This design was run with a modified .lib file in place of the original IHP SG13G2 PDK's. Gate delays, capacitances and power were changed (see the excerpt below), so these are not the results of the original IHP SG13G2. The PDK's .lef, .gds and wire RC files are unchanged.

### src/rtl/fetch_unit.sv
// Instruction fetch stage: three-state FSM driving a 6-bit PC into a
// combinational instruction memory and registering the word for decode.
module fetch_unit #(
    parameter logic [5:0]  RESET_PC  = 6'd0,
    parameter logic [15:0] HALT_WORD = 16'hFFFF
) (
    input  logic        clk,
    input  logic        rst_n,
    input  logic        start,
    input  logic        stall,
    input  logic        branch_taken,
    input  logic [5:0]  branch_target,
    output logic [5:0]  imem_addr,
    input  logic [15:0] imem_data,
    output logic [15:0] instr_out,
    output logic [5:0]  pc_out,
    output logic        instr_valid,
    output logic        halted
);

    typedef enum logic [1:0] {
        IDLE,
        FETCH,
        HALTED
    } state_t;

    state_t      state_q;
    state_t      state_d;
    logic [5:0]  pc_q;
    logic [5:0]  pc_d;
    logic [15:0] instr_d;
    logic [5:0]  pc_out_d;
    logic        valid_d;

    always_ff @(posedge clk or negedge rst_n) begin
        if (!rst_n) begin
            state_q     <= IDLE;
            pc_q        <= RESET_PC;
            instr_out   <= 16'h0000;
            pc_out      <= 6'd0;
            instr_valid <= 1'b0;
        end else begin
            state_q     <= state_d;
            pc_q        <= pc_d;
            instr_out   <= instr_d;
            pc_out      <= pc_out_d;
            instr_valid <= valid_d;
        end
    end

    always_comb begin
        state_d  = state_q;
        pc_d     = pc_q;
        instr_d  = instr_out;
        pc_out_d = pc_out;
        valid_d  = instr_valid;
        unique case (state_q)
            IDLE: begin
                valid_d = 1'b0;
                if (start) begin
                    state_d = FETCH;
                    pc_d    = RESET_PC;
                end
            end
            FETCH: begin
                // a redirect wins even over a stalled downstream
                if (branch_taken) begin
                    pc_d    = branch_target;
                    valid_d = 1'b0;
                end else if (!stall) begin
                    if (imem_data == HALT_WORD) begin
                        state_d = HALTED;
                        valid_d = 1'b0;
                    end else begin
                        instr_d  = imem_data;
                        pc_out_d = pc_q;
                        valid_d  = 1'b1;
                        pc_d     = pc_q + 6'd1;
                    end
                end
            end
            HALTED: begin
                valid_d = 1'b0;
                if (start) begin
                    state_d = FETCH;
                    pc_d    = RESET_PC;
                end
            end
            default: begin
                state_d = IDLE;
                pc_d    = RESET_PC;
                valid_d = 1'b0;
            end
        endcase
    end

    assign imem_addr = pc_q;
    assign halted    = (state_q == HALTED);

endmodule

### config.mk
export PLATFORM = ihp-sg13g2
export DESIGN_NAME = fetch_unit
export DESIGN_NICKNAME = d
export VERILOG_FILES = /design/src/rtl/fetch_unit.sv
export SDC_FILE = /design/constraint.sdc
export NUM_CORES = 1
export LEC_CHECK = 0
export ABC_AREA = 1
export BUFFER_PORTS_ARGS = -buffer_cell sg13g2_buf_4
export CAP_MARGIN = 15
export CELL_PAD_IN_SITES_DETAIL_PLACEMENT = 0
export CELL_PAD_IN_SITES_GLOBAL_PLACEMENT = 1
export CORE_UTILIZATION = 43
export DETAILED_ROUTE_END_ITERATION = 7
export LIB_FILES = /design/modified/sg13g2_stdcell_typ_1p20V_25C.lib
export PLACE_DENSITY = 0.93
export SYNTH_ARGS = -nofsm -noshare
export SYNTH_HDL_FRONTEND = slang
export SYNTH_SLANG_ARGS = --single-unit
### constraint.sdc
create_clock -name clk -period 4 [get_ports clk]
set_input_delay 0.6 -clock clk [delete_from_list [all_inputs] [get_ports clk]]
set_output_delay 0.6 -clock clk [all_outputs]
set_load 0.1 [all_outputs]
### ihp-sg13g2_excerpts/config.mk
# Excerpt of ihp-sg13g2/config.mk
# A value set with ?= is a default, which the design's own settings replace.
export DONT_USE_CELLS += \
sg13g2_lgcp_1 \
sg13g2_sighold \
sg13g2_slgcp_1 \
sg13g2_dfrbp_2
export MIN_ROUTING_LAYER    ?= Metal2
export MAX_ROUTING_LAYER    ?= Metal5
### ihp-sg13g2_excerpts/tech.lef
# Excerpt of ihp-sg13g2/lef/sg13g2_tech.lef
LAYER Metal1
  TYPE ROUTING ;
  DIRECTION HORIZONTAL ;
  PITCH 0.42 ;
  WIDTH 0.16 ;
END Metal1
LAYER Metal2
  TYPE ROUTING ;
  DIRECTION VERTICAL ;
  PITCH 0.48 ;
  WIDTH 0.20 ;
END Metal2
LAYER Metal3
  TYPE ROUTING ;
  DIRECTION HORIZONTAL ;
  PITCH 0.42 ;
  WIDTH 0.20 ;
END Metal3
LAYER Metal4
  TYPE ROUTING ;
  DIRECTION VERTICAL ;
  PITCH 0.48 ;
  WIDTH 0.20 ;
END Metal4
LAYER Metal5
  TYPE ROUTING ;
  DIRECTION HORIZONTAL ;
  PITCH 0.42 ;
  WIDTH 0.20 ;
END Metal5
# Excerpt of ihp-sg13g2/lef/sg13g2_stdcell.lef
SITE CoreSite
  CLASS CORE ;
  SIZE 0.48 BY 3.78 ;
END CoreSite
### ihp-sg13g2_excerpts/setRC.tcl
# Excerpt of ihp-sg13g2/setRC.tcl
# kohm/um and pF/um, for estimates until the routed wires are extracted.
set_layer_rc -layer Metal2 -resistance 2.53519E-03 -capacitance 1.69121E-04
set_layer_rc -layer Metal3 -resistance 1.54329E-03 -capacitance 1.82832E-04
set_layer_rc -layer Metal4 -resistance 6.31424E-04 -capacitance 1.66454E-04
set_layer_rc -layer Metal5 -resistance 6.84051E-04 -capacitance 8.57431E-05
set_wire_rc -signal -resistance 2.07259E-03 -capacitance 1.73072E-04
set_wire_rc -clock -resistance 2.48603E-03 -capacitance 1.44812E-04
### ihp-sg13g2_excerpts/modified/cells.lib
/* modified .lib (not the original values) */
/* An excerpt, not the whole library; the values are the modified ones that the flow read. It holds,
   for a selection of cell families, the type with the most total area after synthesis of run 1.
   Some cells of the worst setup path after layout of run 1 are included. Delay tables are given for
   some arcs of that path, cut to the rows and columns near its slews and loads. Of an arc's
   conditions, only those that set its delay on the path are kept. Further tables are examples, with
   their first few index points only. Other cells, attributes and tables are omitted. */
/* /design/modified/sg13g2_stdcell_typ_1p20V_25C.lib (modified) */
library (sg13g2_stdcell_typ_1p20V_25C) {
  delay_model : table_lookup;
  capacitive_load_unit (1,pf);
  leakage_power_unit : "1pW";
  time_unit : "1ns";
  voltage_unit : "1V";
  input_threshold_pct_fall : 50;
  input_threshold_pct_rise : 50;
  nom_voltage : 1.2;
  output_threshold_pct_fall : 50;
  output_threshold_pct_rise : 50;
  slew_lower_threshold_pct_fall : 20;
  slew_lower_threshold_pct_rise : 20;
  slew_upper_threshold_pct_fall : 80;
  slew_upper_threshold_pct_rise : 80;
  power_lut_template (POWER_7x7ds1) {
    variable_1 : input_transition_time;
    variable_2 : total_output_net_capacitance;
  }
  lu_table_template (TIMING_DELAY_7x7ds1) {
    variable_1 : input_net_transition;
    variable_2 : total_output_net_capacitance;
  }
  power_lut_template (passive_POWER_7x1ds1) {
    variable_1 : input_transition_time;
  }
  cell (sg13g2_a21oi_1) {
    area : 9.072;
    cell_leakage_power : 164.847;
    pin (Y) {
      direction : "output";
      function : "!((A1*A2)+B1)";
      max_capacitance : 0.3;
    }
    pin (A1) {
      direction : "input";
      capacitance : 0.0029235;
      rise_capacitance : 0.00289634;
      fall_capacitance : 0.00295066;
    }
    pin (A2) {
      direction : "input";
      capacitance : 0.00295801;
      rise_capacitance : 0.00300295;
      fall_capacitance : 0.00291307;
    }
    pin (B1) {
      direction : "input";
      capacitance : 0.00279194;
      rise_capacitance : 0.00286034;
      fall_capacitance : 0.00272356;
    }
  }
  cell (sg13g2_a21oi_2) {
    area : 14.5152;
    pin (Y) {
      direction : "output";
      function : "!((A1*A2)+B1)";
      max_capacitance : 0.6;
      timing () {
        related_pin : "B1";
        timing_sense : negative_unate;
        timing_type : combinational;
        when : "(A1 * !A2)";
        cell_rise (TIMING_DELAY_7x7ds1) {
          index_1 ("0.0186, 0.0966");
          index_2 ("0.001, 0.0468");
          values ( \
            "0.0434151, 0.191374", \
            "0.0713386, 0.229429" \
          );
        }
      }
    }
    pin (A1) {
      direction : "input";
      capacitance : 0.00563865;
      rise_capacitance : 0.00558537;
      fall_capacitance : 0.00569192;
    }
    pin (A2) {
      direction : "input";
      capacitance : 0.00589787;
      rise_capacitance : 0.00598622;
      fall_capacitance : 0.00580952;
    }
    pin (B1) {
      direction : "input";
      capacitance : 0.00547091;
      rise_capacitance : 0.0056082;
      fall_capacitance : 0.0053336;
    }
  }
  cell (sg13g2_and2_1) {
    area : 9.072;
    cell_leakage_power : 151.371;
    pin (X) {
      direction : "output";
      function : "(A*B)";
      max_capacitance : 0.3;
      timing () {
        related_pin : "A";
        timing_sense : positive_unate;
        timing_type : combinational;
        cell_rise (TIMING_DELAY_7x7ds1) {
          index_1 ("0.0186, 0.0966");
          index_2 ("0.001, 0.0234");
          values ( \
            "0.0808829, 0.1648", \
            "0.120154, 0.205259" \
          );
        }
      }
    }
    pin (A) {
      direction : "input";
      capacitance : 0.0019832;
      rise_capacitance : 0.00198461;
      fall_capacitance : 0.00198178;
    }
    pin (B) {
      direction : "input";
      capacitance : 0.00197817;
      rise_capacitance : 0.00201981;
      fall_capacitance : 0.00193654;
    }
  }
  cell (sg13g2_buf_1) {
    area : 7.2576;
    pin (X) {
      direction : "output";
      function : "A";
      max_capacitance : 0.3;
      timing () {
        related_pin : "A";
        timing_sense : positive_unate;
        timing_type : combinational;
        cell_rise (TIMING_DELAY_7x7ds1) {
          index_1 ("0.0186, 0.0966, 0.174, 0.3294, 0.6408");
          index_2 ("0.0234, 0.039, 0.0648");
          values ( \
            "0.21218, 0.292359, 0.424707", \
            "0.27458, 0.35489, 0.48703", \
            "0.314233, 0.394391, 0.526753", \
            "0.372975, 0.452982, 0.584746", \
            "0.458175, 0.537495, 0.669092" \
          );
        }
      }
    }
    pin (A) {
      direction : "input";
      capacitance : 0.00183335;
      rise_capacitance : 0.00185711;
      fall_capacitance : 0.00180958;
    }
  }
  cell (sg13g2_buf_16) {
    area : 45.36;
    cell_leakage_power : 1676.32;
    pin (X) {
      direction : "output";
      function : "A";
      max_capacitance : 4.8;
    }
    pin (A) {
      direction : "input";
      capacitance : 0.0138104;
      rise_capacitance : 0.014042;
      fall_capacitance : 0.0135788;
    }
  }
  cell (sg13g2_dfrbpq_1) {
    area : 48.9888;
    cell_leakage_power : 638.145;
    pin (Q) {
      direction : "output";
      function : "IQ";
      max_capacitance : 0.3;
      timing () {
        related_pin : "CLK";
        timing_sense : non_unate;
        timing_type : rising_edge;
        cell_fall (TIMING_DELAY_7x7ds1) {
          index_1 ("0.0186, 0.0966");
          index_2 ("0.001, 0.0234");
          values ( \
            "0.290056, 0.393142", \
            "0.360761, 0.464084" \
          );
        }
      }
    }
    pin (CLK) {
      direction : "input";
      capacitance : 0.00304665;
      rise_capacitance : 0.00326629;
      fall_capacitance : 0.0027904;
      internal_power () {
        rise_power (passive_POWER_7x1ds1) {
          index_1 ("0.0186, 0.0966");
          values ( \
            "0.00994212, 0.00959445" \
          );
        }
      }
    }
    pin (D) {
      direction : "input";
      capacitance : 0.00156158;
      rise_capacitance : 0.00155048;
      fall_capacitance : 0.00157269;
    }
    pin (RESET_B) {
      direction : "input";
      capacitance : 0.00559533;
      rise_capacitance : 0.00560625;
      fall_capacitance : 0.00558622;
    }
    ff (IQ,IQN) {
      clear : "RESET_B'";
      clocked_on : "CLK";
      next_state : "D";
    }
  }
  cell (sg13g2_inv_1) {
    area : 5.4432;
    cell_leakage_power : 73.0837;
    pin (Y) {
      direction : "output";
      function : "!(A)";
      max_capacitance : 0.3;
      internal_power () {
        related_pin : "A";
        rise_power (POWER_7x7ds1) {
          index_1 ("0.0186, 0.0966, 0.174");
          index_2 ("0.001, 0.0234, 0.039");
          values ( \
            "0.00212572, 0.00273354, 0.00272518", \
            "0.00212509, 0.00239519, 0.00250251", \
            "0.00238196, 0.00231721, 0.00238204" \
          );
        }
      }
    }
    pin (A) {
      direction : "input";
      capacitance : 0.00309685;
      rise_capacitance : 0.00315274;
      fall_capacitance : 0.00304097;
    }
  }
  cell (sg13g2_inv_2) {
    area : 7.2576;
    pin (Y) {
      direction : "output";
      function : "!(A)";
      max_capacitance : 0.6;
      timing () {
        related_pin : "A";
        timing_sense : negative_unate;
        timing_type : combinational;
        cell_fall (TIMING_DELAY_7x7ds1) {
          index_1 ("0.0966, 0.174, 0.3294");
          index_2 ("0.001, 0.0468, 0.078");
          values ( \
            "0.0499584, 0.171184, 0.226358", \
            "0.0627248, 0.220737, 0.285594", \
            "0.0787419, 0.294739, 0.378159" \
          );
        }
      }
    }
    pin (A) {
      direction : "input";
      capacitance : 0.00612887;
      rise_capacitance : 0.00623851;
      fall_capacitance : 0.00601922;
    }
  }
  cell (sg13g2_nand2_1) {
    area : 7.2576;
    cell_leakage_power : 163.304;
    pin (Y) {
      direction : "output";
      function : "!(A*B)";
      max_capacitance : 0.3;
    }
    pin (A) {
      direction : "input";
      capacitance : 0.00268391;
      rise_capacitance : 0.00272271;
      fall_capacitance : 0.00264512;
    }
    pin (B) {
      direction : "input";
      capacitance : 0.00276965;
      rise_capacitance : 0.00287931;
      fall_capacitance : 0.00265999;
    }
  }
  cell (sg13g2_nand2_2) {
    area : 10.8864;
    pin (Y) {
      direction : "output";
      function : "!(A*B)";
      max_capacitance : 0.6;
      timing () {
        related_pin : "A";
        timing_sense : negative_unate;
        timing_type : combinational;
        cell_fall (TIMING_DELAY_7x7ds1) {
          index_1 ("0.0186, 0.0966, 0.174");
          index_2 ("0.001, 0.0468");
          values ( \
            "0.0483007, 0.223567", \
            "0.0846757, 0.2956", \
            "0.105199, 0.358167" \
          );
        }
      }
    }
    pin (A) {
      direction : "input";
      capacitance : 0.00520021;
      rise_capacitance : 0.00528632;
      fall_capacitance : 0.0051141;
    }
    pin (B) {
      direction : "input";
      capacitance : 0.00531321;
      rise_capacitance : 0.00553565;
      fall_capacitance : 0.00509077;
    }
  }
  cell (sg13g2_nor2_2) {
    area : 10.8864;
    cell_leakage_power : 223.912;
    pin (Y) {
      direction : "output";
      function : "!(A+B)";
      max_capacitance : 0.3;
      timing () {
        related_pin : "B";
        timing_sense : negative_unate;
        timing_type : combinational;
        cell_fall (TIMING_DELAY_7x7ds1) {
          index_1 ("0.174, 0.3294, 0.6408");
          index_2 ("0.001, 0.0234, 0.039");
          values ( \
            "0.0616989, 0.143337, 0.17971", \
            "0.0769341, 0.19095, 0.239452", \
            "0.0962271, 0.257237, 0.326781" \
          );
        }
      }
    }
    pin (A) {
      direction : "input";
      capacitance : 0.00475872;
      rise_capacitance : 0.00472123;
      fall_capacitance : 0.00479621;
    }
    pin (B) {
      direction : "input";
      capacitance : 0.00459554;
      rise_capacitance : 0.00471592;
      fall_capacitance : 0.00447516;
    }
  }
  cell (sg13g2_o21ai_1) {
    area : 9.072;
    cell_leakage_power : 262.145;
    pin (Y) {
      direction : "output";
      function : "!((A1+A2)*B1)";
      max_capacitance : 0.3;
      timing () {
        related_pin : "A1";
        timing_sense : negative_unate;
        timing_type : combinational;
        cell_rise (TIMING_DELAY_7x7ds1) {
          index_1 ("0.0186, 0.0966, 0.174");
          index_2 ("0.001, 0.0234, 0.039");
          values ( \
            "0.0728572, 0.243753, 0.360773", \
            "0.10393, 0.279075, 0.396402", \
            "0.124134, 0.309304, 0.427061" \
          );
        }
      }
      internal_power () {
        related_pin : "B1";
        rise_power (POWER_7x7ds1) {
          index_1 ("0.0186, 0.0966, 0.174");
          index_2 ("0.001, 0.0234");
          values ( \
            "0.00189875, 0.00247455", \
            "0.0017268, 0.00220992", \
            "0.00189305, 0.00204774" \
          );
        }
      }
    }
    pin (A1) {
      direction : "input";
      capacitance : 0.0028321;
      rise_capacitance : 0.00290991;
      fall_capacitance : 0.00275429;
    }
    pin (A2) {
      direction : "input";
      capacitance : 0.0028061;
      rise_capacitance : 0.00296313;
      fall_capacitance : 0.00264907;
    }
    pin (B1) {
      direction : "input";
      capacitance : 0.00269609;
      rise_capacitance : 0.00277168;
      fall_capacitance : 0.0026205;
    }
  }
  cell (sg13g2_xnor2_1) {
    area : 14.5152;
    cell_leakage_power : 206.453;
    pin (Y) {
      direction : "output";
      function : "!(A^B)";
      max_capacitance : 0.3;
      timing () {
        related_pin : "A";
        timing_sense : non_unate;
        timing_type : combinational;
        cell_rise (TIMING_DELAY_7x7ds1) {
          index_1 ("0.0186, 0.0966, 0.174");
          index_2 ("0.001, 0.0234, 0.039");
          values ( \
            "0.0946492, 0.324362, 0.480844", \
            "0.142572, 0.380334, 0.537449", \
            "0.172342, 0.428679, 0.587151" \
          );
        }
      }
    }
    pin (A) {
      direction : "input";
      capacitance : 0.00410391;
      rise_capacitance : 0.00412814;
      fall_capacitance : 0.00407968;
    }
    pin (B) {
      direction : "input";
      capacitance : 0.00371447;
      rise_capacitance : 0.00373002;
      fall_capacitance : 0.00369892;
    }
  }
}
# results with the modified .lib
=== Cells and area after synthesis of run 1, for the excerpt's cell types ===
{| class="wikitable"
|+ Cells by type
! cell type !! count !! area (µm²)
|-
| dfrbpq_1 || 31 || 1518.7
|-
| o21ai_1 || 20 || 181.4
|-
| inv_1 || 30 || 163.3
|-
| a21oi_1 || 16 || 145.2
|-
| a21oi_2 || 10 || 145.2
|-
| nor2_2 || 13 || 141.5
|-
| buf_16 || 2 || 90.7
|-
| nand2_1 || 12 || 87.1
|-
| xnor2_1 || 3 || 43.5
|-
| and2_1 || 2 || 18.1
|-
| nand2_2 || 1 || 10.9
|-
| inv_2 || 1 || 7.3
|-
| types not in the excerpt (10) || 34 || 339.2
|-
| all cells || 175 || 2892.1
|}

=== Cell delays on the worst setup path of the routed design of run 1 ===
Extracted parasitics: loads include the wires, and delays are computed at the effective capacitance, not at the whole load.

* Path type: register to register
* Clock arrival at the launching flip-flop: 0.4338 ns

{| class="wikitable"
|+ Arc by arc
! cell type !! timing arc !! transitions !! input wire delay (ns) !! input slew (ns) !! output load (pF) !! cell delay (ns) !! output arrival (ns)
|-
| dfrbpq_1 || CLK->Q || rise->fall || 0.0000 || 0.0737 || 0.0145 || 0.4023 || 0.8361
|-
| inv_4 || A->Y || fall->rise || 0.0002 || 0.0991 || 0.0118 || 0.0621 || 0.8984
|-
| nand2_2 || A->Y || rise->fall || 0.0002 || 0.0484 || 0.0162 || 0.1247 || 1.0232
|-
| nor2_2 || B->Y || fall->rise || 0.0001 || 0.1158 || 0.0185 || 0.1541 || 1.1775
|-
| inv_2 || A->Y || rise->fall || 0.0002 || 0.1333 || 0.0086 || 0.0790 || 1.2566
|-
| nor2_2 || B->Y || fall->rise || 0.0001 || 0.0537 || 0.0076 || 0.0787 || 1.3354
|-
| nor2b_2 || B_N->Y || rise->rise || 0.0000 || 0.0674 || 0.0134 || 0.1765 || 1.5119
|-
| buf_1 || A->X || rise->rise || 0.0001 || 0.0975 || 0.0235 || 0.2756 || 1.7877
|-
| buf_1 || A->X || rise->rise || 0.0002 || 0.1883 || 0.0508 || 0.4598 || 2.2477
|-
| nor2_2 || B->Y || rise->fall || 0.0009 || 0.3896 || 0.0067 || 0.1120 || 2.3605
|-
| a21oi_2 || B1->Y || fall->rise || 0.0001 || 0.0902 || 0.0019 || 0.0722 || 2.4327
|}

* Arrival time: 2.4327 ns
* Required time: 4.2019 ns
* Slack: 1.7692 ns

# results with the modified .lib
==> results of run 1 <==
==> layer usage <==
layer	GRT usage, %	share of wire (%)	vias up
Metal5	0	0	-
Metal4	0	0.37	0
Metal3	8.834	43	6
Metal2	15.26	57	550
Metal1	-	-	729
==> cells by family (layout without fill, tap and decap cells) <==
| family | after synthesis | after routing | share of synthesized area (%) |
|---|---|---|---|
| AO/OA/AOI/OAI | 50 | 50 | 17.94 |
| XOR/XNOR | 3 | 3 | 1.506 |
| buffers and inverters | 37 | 110 | 11.86 |
| flip-flops | 31 | 31 | 52.51 |
| AND/OR/NAND/NOR | 54 | 54 | 16.19 |
==> stage by stage <==
stage,worst slack [ns],cells,util [%]
after global routing,1.574,248,58.15
after global placement,1.585,238,56.05
after CTS,1.767,248,58.15
after floorplan,1.895,175,-
final,1.769,248,58.15
after detailed placement,1.533,238,56.05
==> where the power goes <==
group          switching, mW  internal [mW]
clock                 0.0700         0.0833
sequential            0.0172          0.407
combinational          0.185         0.0793
total                  0.272          0.570
==> registers in the layout, indices dropped and copies added (netlist names) <==
name and count:
instr_out 16, pc_out 6, instr_valid 1, imem_addr 6, state_q 2
==> path summary, 6_finish.rpt <==
kind,startpoint,endpoint,cells after the start
max in group asynchronous,rst_n,imem_addr[5],3
worst max register to register,state_q[1],instr_out[15],10
worst min-delay path,imem_data[2],instr_out[2],3
worst max-delay path,state_q[1],instr_out[15],10
min in group asynchronous,rst_n,instr_out[13],1
worst min register to register,instr_out[4],instr_out[4],2
==> placed cells by master, fill, tap and decap left out <==
master,Yosys,routed
a21o_1,2,2
a21oi_1,16,16
buf_4,0,65
nand2b_1,2,2
nor4_1,2,2
inv_1,30,31
a21oi_2,10,10
o21ai_1,20,20
nor2b_2,1,1
nand2_1,12,12
nor2_1,18,18
inv_4,1,1
a22oi_1,2,2
xnor2_1,3,3
dfrbpq_1,31,31
and2_1,2,2
buf_1,0,12
inv_2,1,1
nand3_1,1,1
nor3_1,2,2
nor2_2,13,13
nand2_2,1,1
==> critical path, cell delays in order (launching register included) <==
cell      delay [ns]
dfrbpq_1        0.40
inv_4           0.06
nand2_2         0.12
nor2_2          0.15
inv_2           0.08
nor2_2          0.08
nor2b_2         0.18
buf_1           0.28
buf_1           0.46
nor2_2          0.11
a21oi_2         0.07
==> area by class of cell <==
cell class	count	share of cell area, %
Clock buffer	9	3.468
Clock inverter	1	0.1445
Inverter	32	4.817
Multi-Input combinational cell	107	27.36
Sequential cell	31	40.32
Timing Repair Buffer	68	23.89
==> results_dict.tcl, run 1 <==
set metrics [dict create \
    status "finished clean" \
    drt_iter0_drc 52 \
    power.total_uw 842.7 \
    synth_warnings 1 \
    finalWeightedCongestion 0.4894 \
    cts_tree "done" \
    synthTopCellsByArea "dfrbpq_1 53%, o21ai_1 6.3%, inv_1 5.6%, a21oi_1 5.0%, a21oi_2 5.0%" \
    clock_path_buffers 2 \
    crit_type "flop to flop" \
    postCtsSetupRepairBufs 0 \
    final_layout_size_suffix_gt1_share_pct 37.10 \
    cts_htree_levels 3 \
    start_util_pct 44.65 \
    wl_metal4_um 20 \
    antennaDiodeCount 0 \
    critPathMaxFanout 8 \
    hp-class "input port to flop" \
    fin_crit_sh_pct 55.77 \
    cts.reportedPaths.clkPinSlew_ns 0.07 \
    seq_area_mm2 0.001519 \
    fin_crit_ns 2.231 \
    rows 21 \
    end_kind "flop" \
    setup-violations-final 0 \
    syn2layout_area_growth_pct 30.24 \
    grt_pass1_wl_mm 8.618 \
    worstSkewPairLatency_ns 0.43 \
    final_nets 276 \
    numPortBuffers 56 \
    n_fill_cell 356 \
    grt_usage_pct 5.814 \
    post_cts_resized 0 \
    yosys.area.top_type "dfrbpq_1" \
    routed-via-count 1285 \
    vias_per_cell 5.181 \
    tapCellCount 0 \
    grt.overflow.total 0 \
    synth.most_common_cell "dfrbpq_1" \
    grt_setup_unrepaired "false" \
    synth_area_per_cell_um2 16.53 \
    r2r_slack_ns 1.77 \
    slew_violations 0 \
    wl_per_cell_um 21.70 \
    crit_path_start_kind "flop" \
    postSynthCellCount 175 \
    finalSetupTns_ns 0 \
    io_pins 57 \
    drv_fanout 0 \
    first_pass_iters 4 \
    ys_ff_latch 31 \
    hold_buffers 0 \
    yosysSeqAreaShare_pct 52.51 \
    cts.sinks 31 \
    dr_wl_metal3_mm 2.299 \
    fp.dieW_um 117.0 \
    max-slew-margin-rel_pct 82.62 \
    drc 0 \
    p_per_area_mw_per_mm2 223.7 \
    totalWireLength_mm 5.382 \
    syn-num-nets 202 \
    synthTopCellsByCount "31 x dfrbpq_1, 30 x inv_1, 20 x o21ai_1, 18 x nor2_1, 16 x a21oi_1" \
    netlist_area_mm2 0.002892 \
    cts_made_buffers 9 \
    drt-metal2-wl_mm 3.062 \
    multi_input_area_mm2 0.001031 \
    final-hold-violation-count 0 \
    hpwl_mm 4.475 \
    yosysTopAreaCellShare_pct 52.51 \
    die_h_um 117.0 \
    timing.fmax_ghz 0.4483 \
    cts-root-buf "buf_4" \
    worst_pin_slew_ns 0.4357 \
    cp.arrival_ns 2.43 \
    skew_ns 0.005758 \
    dieArea_mm2 0.01369 \
    antenna_found_initial 0 \
    leakagePower_nw 334.3 \
    ys_types 22 \
    coreArea_mm2 0.006477 \
    dpl_cell_area_mm2 0.003631 \
    fin_area_mm2 0.003767 \
    synthFlopType "dfrbpq_1" \
    whs_ns 0.4257 \
    cp.required_ns 4.20 \
    ir_worst_vdd_v 0.004079 \
    grt_pass1_vias 1391 \
    ant_nets 0 \
    max-cap-violations 0 \
    grt_max_degree 9 \
]
(Power assumes the default switching activity.)
==> run 2: changes to the inputs <==
CORE_UTILIZATION = 40   (was 43)
PLACE_DENSITY = 0.87   (was 0.93)
clock period = 2.2 ns   (was 4 ns; I/O delays follow)
# results with the modified .lib
==> run 2 against run 1 <==
Core utilization down 3.7 points. Clock skew up 0.0023 ns. Count of clock-buffer cells in the layout unchanged. Clock power up 86%. Combinational power up 83%. Sequential power up 82%. Via count up 1.9%. Global-route usage about the same. Cell count up 3.2%. Sequential cell count unchanged. Maximum frequency up 12%. Critical path depth down 2. Highest routed layer unchanged.
==> results_dict.tcl, run 2 (synthesis gave the netlist of run 1 again) <==
set metrics [dict create \
    cts.reportedPaths.clkPinSlew_ns 0.08 \
    pwr-share-seq_pct 50.0 \
    pwr-share-comb_pct 31.4 \
    crit_buf_inv 3 \
    routed-via-count 1309 \
    leakagePower_nw 388.6 \
    drt-metal2-wl_mm 3.302 \
    grt_pass1_vias 1425 \
    grt_usage_pct 5.817 \
    setup-violations-final 0 \
    drt_iter0_drc 40 \
    largest_register_ff_count 16 \
    cts_made_buffers 9 \
    status "finished clean" \
    cts_tree "done" \
    critPathMaxFanout 8 \
    final-hold-violation-count 0 \
    worstSkewPairLatency_ns 0.44 \
    regMostFlops "instr_out" \
    vias_per_cell 5.113 \
    finalWeightedCongestion 0.4828 \
    slowest_delay_ns 0.41 \
    first_pass_iters 7 \
    cts-root-buf "buf_4" \
    worstHoldStart "imem_data[4]" \
    post_cts_resized 0 \
    max-cap-violations 0 \
    ir_worst_vdd_v 0.002391 \
    cp-startpoint "state_q[0]" \
    start_util_pct 41.17 \
    final_cell_mix "65 x buf_4, 31 x inv_1, 31 x dfrbpq_1, 20 x o21ai_1" \
    grt.overflow.total 0 \
    ant_nets 0 \
    rr_startpoint "state_q[0]" \
    path_cells "nand2_2, nor2_2, inv_2, nor2_2, nor2b_2, buf_2, buf_1, a21oi_2" \
    fin_crit_ns 1.997 \
    io_pins 57 \
    tapCellCount 0 \
    fp.dieW_um 120.0 \
    crit_type "flop to flop" \
    grt_max_degree 9 \
    crit_top_cell "nor2_2" \
    cp_top_family "buffers and inverters" \
    end_kind "flop" \
    final_nets 284 \
    p_per_area_mw_per_mm2 403.3 \
    wl_per_cell_um 22.17 \
    cp.required_ns 2.42 \
    die_h_um 120.0 \
    syn2layout_area_growth_pct 32.37 \
    antenna_found_initial 0 \
    rows 22 \
    grt_pass1_wl_mm 8.870 \
    clock_path_buffers 2 \
    max-slew-margin-rel_pct 81.48 \
    final_layout_size_suffix_gt1_share_pct 36.72 \
    p_sw_uw 505.5 \
    final_common_cell "buf_4" \
    totalWireLength_mm 5.675 \
    skew_ns 0.008014 \
    postCtsSetupRepairBufs 0 \
    slew_violations 0 \
    timing.fmax_ghz 0.5008 \
    dr_wl_metal3_mm 2.348 \
    finalSetupTns_ns 0 \
    n_fill_cell 408 \
    clockPowerShare_pct 18.6 \
    cts_htree_levels 3 \
    wl_metal4_um 25 \
    grt_setup_unrepaired "false" \
    dieArea_mm2 0.01441 \
    crit_path_start_kind "flop" \
    swShare_pct 32.74 \
    p_int_mw 1.038 \
    fin_crit_sh_pct 90.76 \
    cp.arrival_ns 2.22 \
    antennaDiodeCount 0 \
    cpMaxStageDelayCell "dfrbpq_1" \
    hold_buffers 0 \
    worst_pin_slew_ns 0.4643 \
    cts.sinks 31 \
    power.total_mw 1.544 \
    hpwl_mm 4.660 \
    numPortBuffers 56 \
    coreArea_mm2 0.007025 \
    drc 0 \
    drv_fanout 0 \
    hp-class "input port to flop" \
    whs_ns 0.1467 \
]
## run 2: cell types whose count changed in the layout (fill, tap and decap cells not counted)
| cell | before | now |
|---|---|---|
| buf_2 | 0 | 2 |
| buf_1 | 12 | 18 |
## run 2: final timing paths
path,endpoint,slack [ns],cells past startpoint
max,pc_out[4],0.20,8
min,instr_out[4],0.15,3
max reg2reg,pc_out[4],0.20,8
min reg2reg,instr_out[15],0.54,2
max in group asynchronous,instr_out[3],1.24,2
min in group asynchronous,instr_out[10],0.29,1
## run 2: area by class of cell
| type | instances | area, um^2 | area share, % |
|---|---|---|---|
| clock buffers | 9 | 130.6 | 3.412 |
| inverters | 32 | 181.4 | 4.739 |
| flip-flops and latches | 31 | 1519 | 39.67 |
| clock inverters | 1 | 5.443 | 0.1422 |
| multi-input cells | 107 | 1031 | 26.92 |
| repair buffers | 76 | 961.6 | 25.12 |
## run 2: per-layer routing
layer	track usage (%)	part of all wire, %	vias up
Metal5	0	0	-
Metal3	8.708	41	6
Metal2	15.37	58	553
Metal1	-	-	750
Metal4	0	0.44	0
## run 2: power groups by stage
stage / Clock [mW] / Sequential (mW) / Combinational [mW]
after global routing: 0.323 / 0.778 / 0.509
after detailed placement: 0 / 0.786 / 0.489
after global placement: 0 / 0.785 / 0.488
after CTS: 0.298 / 0.773 / 0.491
final: 0.287 / 0.772 / 0.485
after floorplan: 0 / 1.03 / 0.103
## run 2: worst register-to-register path, stage delays in order, from the launching register on
cell and delay [ns]:
dfrbpq_1 0.41, nand2_2 0.14, nor2_2 0.15, inv_2 0.08, nor2_2 0.08, nor2b_2 0.23, buf_2 0.29, buf_1 0.30
a21oi_2 0.10
## run 2: through the flow
stage	util (%)	cell area, um^2	instances	worst slack, ns
2_1_floorplan	-	2892	175	0.09546
3_3_place_gp	52.56	3692	246	0.1803
3_5_place_dp	52.56	3692	246	0.1085
4_1_cts	54.49	3828	256	0.1643
5_1_grt	54.49	3828	256	0.03596
6_report	54.49	3828	256	0.2033
==> run 3: changes to the inputs <==
ABC_AREA = default   (was 1)
# results with the modified .lib
==> run 3 against run 2 <==
Critical path depth fell by 2. Via count fell by 7.3%. Die area fell by 6.8%.
==> results_dict.tcl, run 3 <==
set metrics [dict create \
    dp_worst_setup_slack_ns 0.06324 \
    p_sw_uw 526.3 \
    grt_pass1_vias 1268 \
    yosys.area.top_type "dfrbpq_1" \
    tapCellCount 0 \
    dr_wl_metal3_mm 2.255 \
    hpwl_mm 4.577 \
    final_nets 230 \
    largest_register_ff_count 16 \
    crit_path_start_kind "flop" \
    final-hold-violation-count 0 \
    pwr-share-comb_pct 30.5 \
    syn2layout_area_growth_pct 39.46 \
    first_pass_iters 6 \
    cts-root-buf "buf_4" \
    synthMuxAreaShare_pct 16.09 \
    synth_xor_area_share_pct 0 \
    finalSetupTns_ns 0 \
    grt.overflow.total 0 \
    die_h_um 115.9 \
    r2r_slack_ns 0.22 \
    yosysTopAreaCellShare_pct 58.05 \
    hold_depth 3 \
    end_kind "flop" \
    netlist_area_mm2 0.002616 \
    wl_per_cell_um 27.27 \
    layout_setup_ws_ns 0.2231 \
    synth.most_common_cell "dfrbpq_1" \
    hold_buffers 0 \
    cts.sinks 31 \
    max-slew-margin-rel_pct 81.73 \
    cp.required_ns 2.39 \
    path_cells "nor2b_2, nand2_2, nor2_2, nand2_2, buf_1, mux2_1" \
    fin_crit_ns 1.977 \
    cp_top_family "simple AND/OR/NAND/NOR gates" \
    rows 21 \
    antennaDiodeCount 0 \
    hold_end "instr_valid" \
    routed-via-count 1213 \
    regMostFlops "instr_out" \
    crit_top_cell "nand2_2" \
    pwr-share-seq_pct 49.4 \
    synth_area_per_cell_um2 20.76 \
    start_util_pct 41.12 \
    fin_crit_sh_pct 89.86 \
    timing.fmax_ghz 0.5059 \
    dieArea_mm2 0.01343 \
    worstHoldStart "stall" \
    numPortBuffers 56 \
    rr_startpoint "state_q[0]" \
    cts_made_buffers 9 \
    grt_setup_unrepaired "false" \
    final_common_cell "buf_4" \
    p_int_mw 1.088 \
    r2r_cells 6 \
    reg2reg_to "instr_out[3]" \
    slew_violations 0 \
    p_per_area_mw_per_mm2 442.6 \
    yosysSeqAreaShare_pct 58.05 \
    vias_per_cell 5.832 \
    drv_fanout 0 \
    ys_ff_latch 31 \
    cts_htree_levels 3 \
    syn-num-nets 153 \
    drc 0 \
    slowest_delay_ns 0.44 \
    wl_metal4_um 53 \
    synth_comb_area_leader "simple AND/OR/NAND/NOR gates" \
    synth_compound_area_share_pct 5.963 \
    critPathMaxFanout 7 \
    crit_type "flop to flop" \
    cpMaxStageDelayCell "dfrbpq_1" \
    grt_max_degree 9 \
    crit_buf_inv 1 \
    status "finished clean" \
    grt_usage_pct 6.054 \
    worst_pin_slew_ns 0.4582 \
    max-cap-violations 0 \
    drt_iter0_drc 80 \
    synthTopCellsByCount "31 x dfrbpq_1, 21 x mux2_1, 9 x nand2_1, 9 x o21ai_1, 8 x nor2_1" \
    ys_types 23 \
    worstSkewPairLatency_ns 0.42 \
    cts.reportedPaths.clkPinSlew_ns 0.08 \
    finalWeightedCongestion 0.5129 \
    ir_worst_vdd_v 0.002857 \
    ant_nets 0 \
    setup-violations-final 0 \
    skew_ns 0.005765 \
    clockPowerShare_pct 20.0 \
    grt_pass1_wl_mm 8.935 \
    cp.arrival_ns 2.17 \
    synthFlopType "dfrbpq_1" \
    final_layout_size_suffix_gt1_share_pct 36.06 \
    drt-metal2-wl_mm 3.364 \
    io_pins 57 \
    fp.dieW_um 115.9 \
    synthTopCellsByArea "dfrbpq_1 58%, mux2_1 15%, o21ai_1 3.1%, nand2_1 2.5%, a21oi_1 2.4%" \
    hp-class "input port to flop" \
    antenna_found_initial 0 \
    leakagePower_nw 337.3 \
    postSynthCellCount 126 \
    clock_path_buffers 2 \
    final_cell_mix "65 x buf_4, 30 x dfrbpq_1, 21 x mux2_1, 17 x buf_1" \
    coreArea_mm2 0.006363 \
    yosys.area_share.simple_pct 16.64 \
    cts_tree "done" \
    synth_warnings 1 \
    swShare_pct 32.59 \
    totalWireLength_mm 5.673 \
]
run 3: changes by cell type after synthesis, sizes merged, moves of 4 or more:
cell / change
inv: -29
mux2: +23
nor2: -22
a21oi: -19
o21ai: -11
nand4: +5
nand2b: +4
nor2b: +4
run 3: cell type report:
type / count / area, um^2
Inverter: 3 / 16.33
Clock inverter: 1 / 5.443
Timing Repair Buffer: 70 / 919.9
Clock buffer: 15 / 174.2
Sequential cell: 31 / 1520
Fill cell: 334 / 2714
Multi-Input combinational cell: 88 / 1012
run 3: power groups by stage:
stage	Sequential (mW)	Clock (mW)	Combinational [mW]
6_report	0.798	0.324	0.493
5_1_grt	0.805	0.354	0.512
4_1_cts	0.800	0.330	0.496
3_5_place_dp	0.813	0	0.494
3_3_place_gp	0.810	0	0.490
2_1_floorplan	1.08	0	0.0636
run 3: timing repair:
| item | CTS | global route |
|---|---|---|
| setup buffers | 0 | 3 |
| hold endpoints to repair | 0 | 0 |
| endpoints found under the setup margin | 0 | 15 |
| gates resized for setup | 0 | 1 |
run 3: worst register-to-register path: cells and delay by family (launching register included):
family / cells / stage delay, ns
buf+inv: 1 / 0.27
flops: 1 / 0.44
mux: 1 / 0.25
simple gates: 4 / 0.78
run 3: logic make-up after synthesis:
group	count (synthesis)
DFF	31
and+or+nand+nor	48
buffers and inverters	7
AOI/OAI and AO/OA	17
muxes	23
run 3: how the worst max path moves through the flow:
stage | startpoint | endpoint | slack (ns) | cells past startpoint
6_report | state_q[0] | instr_out[3] | 0.22 | 6
5_1_grt | state_q[0] | instr_out[3] | 0.02 | 6
4_1_cts | state_q[0] | pc_out[4] | 0.15 | 6
3_5_place_dp | imem_data[4] | pc_out[4] | 0.06 | 6
3_3_place_gp | imem_data[3] | pc_out[1] | 0.11 | 6
2_1_floorplan | imem_addr[1] | imem_addr[5] | 0.02 | 5
run 3: layer usage:
layer / vias up / GRT usage [%] / part of all wire [%]
Metal2: 562 / 17.07 / 59
Metal1: 631 / - / -
Metal3: 20 / 8.329 / 40
Metal4: 0 / 0 / 0.93
Metal5: - / 0 / 0
run 3: per-stage QoR:
stage / area (um^2) / cells / util, % / total power, mW / hold WS [ns]
after global routing: 3649 / 208 / 57.34 / 1.671 / 0.1873
after floorplan: 2618 / 126 / - / 1.146 / 0.5055
after global placement: 3446 / 189 / 54.15 / 1.300 / 0.5147
after CTS: 3625 / 205 / 56.97 / 1.626 / 0.1991
final: 3649 / 208 / 57.34 / 1.615 / 0.2090
after detailed placement: 3446 / 189 / 54.15 / 1.307 / 0.5240
